**src/rtl/uart_cfg_xcvr_if.sv**
```systemverilog
// Fabric-side handshake bundle for the configurable UART transceiver.
// The master is the fabric logic; the slave is the transceiver itself.
interface uart_cfg_xcvr_if #(
    parameter int DATA_BITS = 8
);
    logic                 tx_start;
    logic [DATA_BITS-1:0] tx_data;
    logic                 tx_busy;
    logic [DATA_BITS-1:0] rx_data;
    logic                 rx_valid;
    logic                 rx_parity_err;
    logic                 rx_frame_err;

    modport master (
        output tx_start, tx_data,
        input  tx_busy, rx_data, rx_valid, rx_parity_err, rx_frame_err
    );

    modport slave (
        input  tx_start, tx_data,
        output tx_busy, rx_data, rx_valid, rx_parity_err, rx_frame_err
    );
endinterface

```
**src/rtl/uart_cfg_xcvr.sv**
```systemverilog
// Full-duplex UART with configurable data width, parity and stop bits.
// TX and RX are independent FSMs; RX has a 2-flop synchroniser,
// false-start rejection, parity/framing checks and break handling.
module uart_cfg_xcvr #(
    parameter int CLOCK_FREQ = 10_000_000,
    parameter int BAUD       = 115200,
    parameter int DATA_BITS  = 8,
    parameter int PARITY     = 0,
    parameter int STOP_BITS  = 1
) (
    input  logic           clk,
    input  logic           rst,
    uart_cfg_xcvr_if.slave bus,
    output logic           tx,
    input  logic           rx
);
    localparam int BIT_CLKS = CLOCK_FREQ / BAUD;
    localparam int CW       = $clog2(BIT_CLKS * STOP_BITS + 1);
    localparam int BW       = $clog2(DATA_BITS + 1);

    localparam logic [CW-1:0] BIT_LAST  = CW'(BIT_CLKS - 1);
    localparam logic [CW-1:0] HALF_LAST = CW'(BIT_CLKS / 2 - 1);
    localparam logic [CW-1:0] STOP_LAST = CW'(BIT_CLKS * STOP_BITS - 1);
    localparam logic [BW-1:0] DATA_LAST = BW'(DATA_BITS - 1);
    localparam logic [BW-1:0] SIDX_LAST = BW'(STOP_BITS - 1);

    // Parity bit that belongs with a payload: odd -> ~^d, even -> ^d.
    function automatic logic par_of(input logic [DATA_BITS-1:0] d);
        return (PARITY == 1) ? ~^d : ^d;
    endfunction

    // ------------------------------------------------------------------
    // Transmitter
    // ------------------------------------------------------------------
    typedef enum logic [2:0] {
        TX_IDLE, TX_START, TX_DATA, TX_PAR, TX_STOP
    } tx_state_t;

    tx_state_t            tx_state_q;
    logic                 tx_q;
    logic                 tx_busy_q;
    logic [CW-1:0]        tx_cnt_q;
    logic [BW-1:0]        tx_bit_q;
    logic [DATA_BITS-1:0] tx_sh_q;
    logic                 tx_par_q;

    // TX frame sequencer; tx and tx_busy are registered FSM outputs.
    always_ff @(posedge clk) begin
        if (rst) begin
            tx_state_q <= TX_IDLE;
            tx_q       <= 1'b1;
            tx_busy_q  <= 1'b0;
            tx_cnt_q   <= '0;
            tx_bit_q   <= '0;
            tx_sh_q    <= '0;
            tx_par_q   <= 1'b0;
        end else begin
            case (tx_state_q)
                TX_IDLE: begin
                    if (bus.tx_start) begin
                        tx_sh_q    <= bus.tx_data;
                        tx_par_q   <= par_of(bus.tx_data);
                        tx_q       <= 1'b0;
                        tx_busy_q  <= 1'b1;
                        tx_cnt_q   <= '0;
                        tx_state_q <= TX_START;
                    end
                end
                TX_START: begin
                    if (tx_cnt_q == BIT_LAST) begin
                        tx_cnt_q   <= '0;
                        tx_bit_q   <= '0;
                        tx_q       <= tx_sh_q[0];
                        tx_sh_q    <= tx_sh_q >> 1;
                        tx_state_q <= TX_DATA;
                    end else begin
                        tx_cnt_q <= tx_cnt_q + 1'b1;
                    end
                end
                TX_DATA: begin
                    if (tx_cnt_q == BIT_LAST) begin
                        tx_cnt_q <= '0;
                        if (tx_bit_q == DATA_LAST) begin
                            if (PARITY != 0) begin
                                tx_q       <= tx_par_q;
                                tx_state_q <= TX_PAR;
                            end else begin
                                tx_q       <= 1'b1;
                                tx_state_q <= TX_STOP;
                            end
                        end else begin
                            tx_bit_q <= tx_bit_q + 1'b1;
                            tx_q     <= tx_sh_q[0];
                            tx_sh_q  <= tx_sh_q >> 1;
                        end
                    end else begin
                        tx_cnt_q <= tx_cnt_q + 1'b1;
                    end
                end
                TX_PAR: begin
                    if (tx_cnt_q == BIT_LAST) begin
                        tx_cnt_q   <= '0;
                        tx_q       <= 1'b1;
                        tx_state_q <= TX_STOP;
                    end else begin
                        tx_cnt_q <= tx_cnt_q + 1'b1;
                    end
                end
                TX_STOP: begin
                    // All stop bits are one continuous high period.
                    if (tx_cnt_q == STOP_LAST) begin
                        tx_cnt_q   <= '0;
                        tx_busy_q  <= 1'b0;
                        tx_state_q <= TX_IDLE;
                    end else begin
                        tx_cnt_q <= tx_cnt_q + 1'b1;
                    end
                end
                default: tx_state_q <= TX_IDLE;
            endcase
        end
    end

    assign tx          = tx_q;
    assign bus.tx_busy = tx_busy_q;

    // ------------------------------------------------------------------
    // Receiver
    // ------------------------------------------------------------------
    logic rx_s1_q;
    logic rx_s2_q;
    logic rx_s;

    // Two-flop synchroniser for the asynchronous line; idles high.
    always_ff @(posedge clk) begin
        if (rst) begin
            rx_s1_q <= 1'b1;
            rx_s2_q <= 1'b1;
        end else begin
            rx_s1_q <= rx;
            rx_s2_q <= rx_s1_q;
        end
    end

    assign rx_s = rx_s2_q;

    typedef enum logic [2:0] {
        RX_IDLE, RX_START, RX_DATA, RX_PAR, RX_STOP, RX_BREAK
    } rx_state_t;

    rx_state_t            rx_state_q;
    logic                 rx_prev_q;
    logic [CW-1:0]        rx_cnt_q;
    logic [BW-1:0]        rx_bit_q;
    logic [DATA_BITS-1:0] rx_sh_q;
    logic                 rx_par_bit_q;
    logic                 rx_ferr_acc_q;
    logic [DATA_BITS-1:0] rx_data_q;
    logic                 rx_valid_q;
    logic                 rx_perr_q;
    logic                 rx_ferr_q;

    // RX frame sequencer: mid-bit sampling, result registers and strobe.
    always_ff @(posedge clk) begin
        if (rst) begin
            rx_state_q    <= RX_IDLE;
            rx_prev_q     <= 1'b1;
            rx_cnt_q      <= '0;
            rx_bit_q      <= '0;
            rx_sh_q       <= '0;
            rx_par_bit_q  <= 1'b0;
            rx_ferr_acc_q <= 1'b0;
            rx_data_q     <= '0;
            rx_valid_q    <= 1'b0;
            rx_perr_q     <= 1'b0;
            rx_ferr_q     <= 1'b0;
        end else begin
            rx_valid_q <= 1'b0;
            rx_prev_q  <= rx_s;
            case (rx_state_q)
                RX_IDLE: begin
                    if (rx_prev_q && !rx_s) begin
                        rx_cnt_q   <= '0;
                        rx_state_q <= RX_START;
                    end
                end
                RX_START: begin
                    if (rx_cnt_q == HALF_LAST) begin
                        rx_cnt_q <= '0;
                        rx_bit_q <= '0;
                        // A line back high at mid start bit was a glitch.
                        rx_state_q <= rx_s ? RX_IDLE : RX_DATA;
                    end else begin
                        rx_cnt_q <= rx_cnt_q + 1'b1;
                    end
                end
                RX_DATA: begin
                    if (rx_cnt_q == BIT_LAST) begin
                        rx_cnt_q <= '0;
                        rx_sh_q  <= {rx_s, rx_sh_q[DATA_BITS-1:1]};
                        if (rx_bit_q == DATA_LAST) begin
                            rx_bit_q      <= '0;
                            rx_ferr_acc_q <= 1'b0;
                            rx_state_q    <= (PARITY != 0) ? RX_PAR : RX_STOP;
                        end else begin
                            rx_bit_q <= rx_bit_q + 1'b1;
                        end
                    end else begin
                        rx_cnt_q <= rx_cnt_q + 1'b1;
                    end
                end
                RX_PAR: begin
                    if (rx_cnt_q == BIT_LAST) begin
                        rx_cnt_q      <= '0;
                        rx_par_bit_q  <= rx_s;
                        rx_bit_q      <= '0;
                        rx_ferr_acc_q <= 1'b0;
                        rx_state_q    <= RX_STOP;
                    end else begin
                        rx_cnt_q <= rx_cnt_q + 1'b1;
                    end
                end
                RX_STOP: begin
                    if (rx_cnt_q == BIT_LAST) begin
                        rx_cnt_q <= '0;
                        if (rx_bit_q == SIDX_LAST) begin
                            rx_valid_q <= 1'b1;
                            rx_data_q  <= rx_sh_q;
                            rx_perr_q  <= (PARITY != 0) &&
                                          (rx_par_bit_q != par_of(rx_sh_q));
                            rx_ferr_q  <= rx_ferr_acc_q | ~rx_s;
                            // A line still low here is a break: one strobe only.
                            rx_state_q <= rx_s ? RX_IDLE : RX_BREAK;
                        end else begin
                            rx_bit_q      <= rx_bit_q + 1'b1;
                            rx_ferr_acc_q <= rx_ferr_acc_q | ~rx_s;
                        end
                    end else begin
                        rx_cnt_q <= rx_cnt_q + 1'b1;
                    end
                end
                RX_BREAK: begin
                    if (rx_s) begin
                        rx_state_q <= RX_IDLE;
                    end
                end
                default: rx_state_q <= RX_IDLE;
            endcase
        end
    end

    assign bus.rx_data       = rx_data_q;
    assign bus.rx_valid      = rx_valid_q;
    assign bus.rx_parity_err = rx_perr_q;
    assign bus.rx_frame_err  = rx_ferr_q;
endmodule

```
**src/flat_wrapper.sv**
```systemverilog
// flat-port wrapper written by rule: the top's interface ports become plain ports
module uart_cfg_xcvr_flat 
#(
    parameter int CLOCK_FREQ = 10_000_000,
    parameter int BAUD       = 115200,
    parameter int DATA_BITS  = 8,
    parameter int PARITY     = 0,
    parameter int STOP_BITS  = 1
)
  (clk, rst, tx, rx, bus_tx_start, bus_tx_data, bus_tx_busy, bus_rx_data, bus_rx_valid, bus_rx_parity_err, bus_rx_frame_err);
  uart_cfg_xcvr_if #(.DATA_BITS(DATA_BITS)) bus_i ();
  input  logic clk;
  input  logic rst;
  output logic tx;
  input  logic rx;
  input wire logic [$bits(bus_i.tx_start)-1:0] bus_tx_start;
  input wire logic [$bits(bus_i.tx_data)-1:0] bus_tx_data;
  output wire logic [$bits(bus_i.tx_busy)-1:0] bus_tx_busy;
  output wire logic [$bits(bus_i.rx_data)-1:0] bus_rx_data;
  output wire logic [$bits(bus_i.rx_valid)-1:0] bus_rx_valid;
  output wire logic [$bits(bus_i.rx_parity_err)-1:0] bus_rx_parity_err;
  output wire logic [$bits(bus_i.rx_frame_err)-1:0] bus_rx_frame_err;
  assign bus_i.tx_start = bus_tx_start;
  assign bus_i.tx_data = bus_tx_data;
  assign bus_tx_busy = bus_i.tx_busy;
  assign bus_rx_data = bus_i.rx_data;
  assign bus_rx_valid = bus_i.rx_valid;
  assign bus_rx_parity_err = bus_i.rx_parity_err;
  assign bus_rx_frame_err = bus_i.rx_frame_err;
  uart_cfg_xcvr #(.CLOCK_FREQ(CLOCK_FREQ), .BAUD(BAUD), .DATA_BITS(DATA_BITS), .PARITY(PARITY), .STOP_BITS(STOP_BITS)) u_core (.clk(clk), .rst(rst), .bus(bus_i), .tx(tx), .rx(rx));
endmodule
```
**config.mk**
```make
export PLATFORM = ihp-sg13g2
export DESIGN_NAME = uart_cfg_xcvr_flat
export DESIGN_NICKNAME = d
export VERILOG_FILES = /design/src/rtl/uart_cfg_xcvr_if.sv /design/src/rtl/uart_cfg_xcvr.sv /design/src/flat_wrapper.sv
export SDC_FILE = /design/constraint.sdc
export NUM_CORES = 1
export LEC_CHECK = 0
export BUFFER_PORTS_ARGS = -buffer_cell sg13g2_buf_2
export CAP_MARGIN = 20
export CORE_AREA = 20 20 143 146
export CTS_BUF_LIST = sg13g2_buf_16
export CTS_CLUSTER_SIZE = 8
export DETAILED_ROUTE_END_ITERATION = 7
export DIE_AREA = 0 0 163 166
export PLACE_DENSITY_LB_ADDON = 0.05
export SYNTH_ARGS = -nofsm -noshare
export SYNTH_HDL_FRONTEND = slang
export SYNTH_SLANG_ARGS = --single-unit
```
**constraint.sdc**
```tcl
create_clock -name clk -period 1.25 [get_ports clk]
set_input_delay 0.375 -clock clk [delete_from_list [all_inputs] [get_ports clk]]
set_output_delay 0.375 -clock clk [all_outputs]
set_load 0.02 [all_outputs]
```
==> results by group <==
Status
  • Outcome: finished with violations
  • Failing checks: max-fanout violations

STA
  • Tightest Pin Transition: 233 ps
  • Fin crit share: 96.7%
  • Final setup margin: 41.4 ps
  • Worst slew margin: 90.7%
  • Final Hold Fails: 0
  • Setup violations, final: 0
  • Max-slew violations: 0
  • Peak Freq: 827 MHz
  • Min Tclk post-route: 1210 ps
  • RSZ-0062 raised after global routing: yes
  • Clock Skew: 4.02 ps
  • Max-fanout violation count: 1

Setup path
  • FF-to-FF End: u_core.tx_sh_q[0]$_SDFFE_PP0P_
  • Crit path DAT: 1280 ps
  • Startpoint Class: register
  • Kind of critical path: register to register
  • Crit path max fanout: 8
  • CP endpoint kind: register
  • Worst Setup SP: u_core.tx_cnt_q[5]$_SDFFE_PP0P_
  • Reg-to-reg slack, setup: 40 ps
  • WP data required: 1330 ps
  • Worst r2r src: u_core.tx_cnt_q[5]$_SDFFE_PP0P_
  • R2R depth: 7
  • Critical Path Sink: u_core.tx_sh_q[0]$_SDFFE_PP0P_

Placement
  • Pre-CTS setup slack: -5.29 ps
  • Placed instance area: 6790 µm²
  • Count of input and output buffers: 23
  • Placer Congestion: 0.480
  • Placed insts: 495
  • DP Wirelength: 7.12 mm

Yosys
  • Synth unique cells: 35
  • Top cell type's share of synthesized area: 49.4%
  • Post-Synthesis Cell Area: 5950 µm²
  • Synth Flop Type: dfrbpq_1
  • Area contributors post-synth: dfrbpq_1 (49%), a21oi_1 (7.3%), nand2_1 (6.0%)
  • Yosys top cell by area: dfrbpq_1
  • Seq cells post-synth: 60
  • Sequential fraction of the synthesis area: 49.4%
  • Post-Synthesis Cells: 386
  • Synth Warn #: 1
  • Mean Syn Cell Area: 15.4 µm²

Clocking
  • TritonCTS buffer count: 17
  • Sinks on Clock Net: 60
  • CTS tree: done
  • H-tree levels: 4
  • CTS root buf: buf_16
  • CTS clock-pin slew for the worst setup and hold paths: 20 ps
  • Clock latency on the worst-skew pair: 210 ps
  • Maximum buffer depth of the clock tree: 2

Layout
  • Post-Layout Cell Count: 533
  • Util after Layout: 52.6%
  • Post-route cell area: 7790 µm²
  • Area grow syn2layout: 30.9%
  • Number of fill cells: 860
  • Multi-input gate area: 2800 µm²
  • N_diodes: 0
  • Layout cell share with drive strength beyond 1: 14.4%
  • Most common cell after layout, fill and taps aside: tiehi
  • Final #Nets: 532
  • Reg area: 2950 µm²
  • Most frequent cells in the layout: tiehi (60), dfrbpq_1 (52), nand2_1 (48), a21oi_1 (47), buf_1 (43)

GRT
  • Global route overflow: 0
  • Largest net degree at the start of global routing: 17
  • Initial antenna violation count: 0
  • First-pass GRT wire length: 16.2 mm
  • Vias in the first global route: 2,893
  • GRT Overall Usage: 5.12%

Die
  • Well-Tap Cells: 0
  • Core area: 14,800 µm²
  • Die Width: 163 µm
  • Die H: 166 µm
  • Full die area: 27,100 µm²
  • Starting density of the core: 40.2%
  • # rows: 32
  • IO Count: 25

Route
  • Iteration-0 DRC Markers: 98
  • Vias per cell: 5.21
  • Wirelength per Cell: 18.4 µm
  • DRC Markers: 0
  • 1st-pass router iterations: 6
  • Final WL: 9.83 mm
  • Post-DRT Antenna Nets: 0
  • Vias: 2,775

Power and ir drop
  • Max VDD drop: 16,700 µV
  • Leakage: 479 nW
  • Total Power: 0.00623 W
  • Power density cells: 799 nW/µm²

Min path
  • Hold WC Path Type: register to register

Run
  • Max cap viols: 0
[layer usage]
| metal | routed length [µm] | vias up | share of wire [%] | GRT usage (%) |
|---|---|---|---|---|
| Metal2 | 5660 | 1183 | 58 | 13.3 |
| Metal4 | 108 | 0 | 1.1 | 0 |
| Metal5 | 0 | - | 0 | 0 |
| Metal3 | 4060 | 20 | 41 | 7.79 |
| Metal1 | - | 1572 | - | - |
[timing repair]
action,CTS,global route
setup endpoints to repair,5,35
gates resized for setup,1,24
hold buffers,0,0
pin swaps,1,7
setup buffers,1,5
[metrics by stage]
step | setup TNS [ps] | hold WS, ps
6_report | 0 | 281
5_1_grt | -143 | 288
4_1_cts | 0 | 281
3_5_place_dp | -5.29 | 275
3_3_place_gp | 0 | 275
2_1_floorplan | 0 | 259
[cell families (layout without fill, tap and decap cells)]
kind of cell           count (synthesis)  after routing  share of synthesized area, %
AO/OA/AOI/OAI                         76             76                          12.1
XOR/XNOR                              14             14                          3.41
buffers and inverters                 33            121                          4.45
flip-flops                            60             60                          49.4
multiplexers                           5              5                          1.52
other                                  2             61                         0.244
AND/OR/NAND/NOR                      196            196                          28.9
[worst max-delay path, stage by stage, from the launching register on]
cell and delay (ps):
dfrbpq_2 190, nand3b_1 150, or3_1 180, nor4_1 130
or3_1 170, buf_4 120, nor2_1 40, nor3_1 100
[where the power goes]
group | total (W) | internal (W) | switching (W)
combinational | 0.000706 | 0.000306 | 0.000401
sequential | 0.00275 | 0.00270 | 0.0000489
clock | 0.00277 | 0.00199 | 0.000772
[cell type report]
| cell class | count | share of cell area, % |
|---|---|---|
| Inverter | 11 | 0.769 |
| Multi-Input combinational cell | 291 | 35.9 |
| Sequential cell | 60 | 37.9 |
| Clock buffer | 17 | 9.90 |
| Timing Repair Buffer | 78 | 8.78 |
| Clock inverter | 15 | 1.05 |
| Tie cell | 61 | 5.68 |
[sequential cells by signal, summed over array words and instances (netlist names), 3 cells and up]
name	flops
u_core.tx_cnt_q	7
u_core.tx_sh_q	8
u_core.rx_state_q	3
u_core.bus.rx_data	8
u_core.rx_cnt_q	7
u_core.rx_bit_q	4
u_core.tx_state_q	3
u_core.tx_bit_q	4
u_core.rx_sh_q	8
[worst min-delay path by stage]
| stage | start | end | slack [ps] | cells past startpoint |
|---|---|---|---|---|
| finish | u_core.rx_s1_q$_SDFF_PP1_ | u_core.rx_s$_SDFF_PP1_ | 280 | 1 |
| CTS | u_core.tx_bit_q[3]$_SDFFE_PP0P_ | u_core.tx_bit_q[3]$_SDFFE_PP0P_ | 280 | 2 |
| detailed placement | u_core.tx_bit_q[3]$_SDFFE_PP0P_ | u_core.tx_bit_q[3]$_SDFFE_PP0P_ | 280 | 2 |
| global route | u_core.rx_s1_q$_SDFF_PP1_ | u_core.rx_s$_SDFF_PP1_ | 290 | 1 |
| global placement | u_core.rx_s1_q$_SDFF_PP1_ | u_core.rx_s$_SDFF_PP1_ | 270 | 1 |
| floorplan | u_core.tx_bit_q[3]$_SDFFE_PP0P_ | u_core.tx_bit_q[3]$_SDFFE_PP0P_ | 260 | 2 |
[synthesized netlist by cell type, types with 9 or more instances]
library cell,instances
nor3_1,21
nand2_1,49
nor2_1,41
nor2b_1,12
and2_1,16
nand2b_1,12
nand3_1,10
o21ai_1,20
dfrbpq_1,60
buf_1,16
a21oi_1,48
inv_1,11
xor2_1,9
Note: power is estimated with default switching activity, not from simulation.
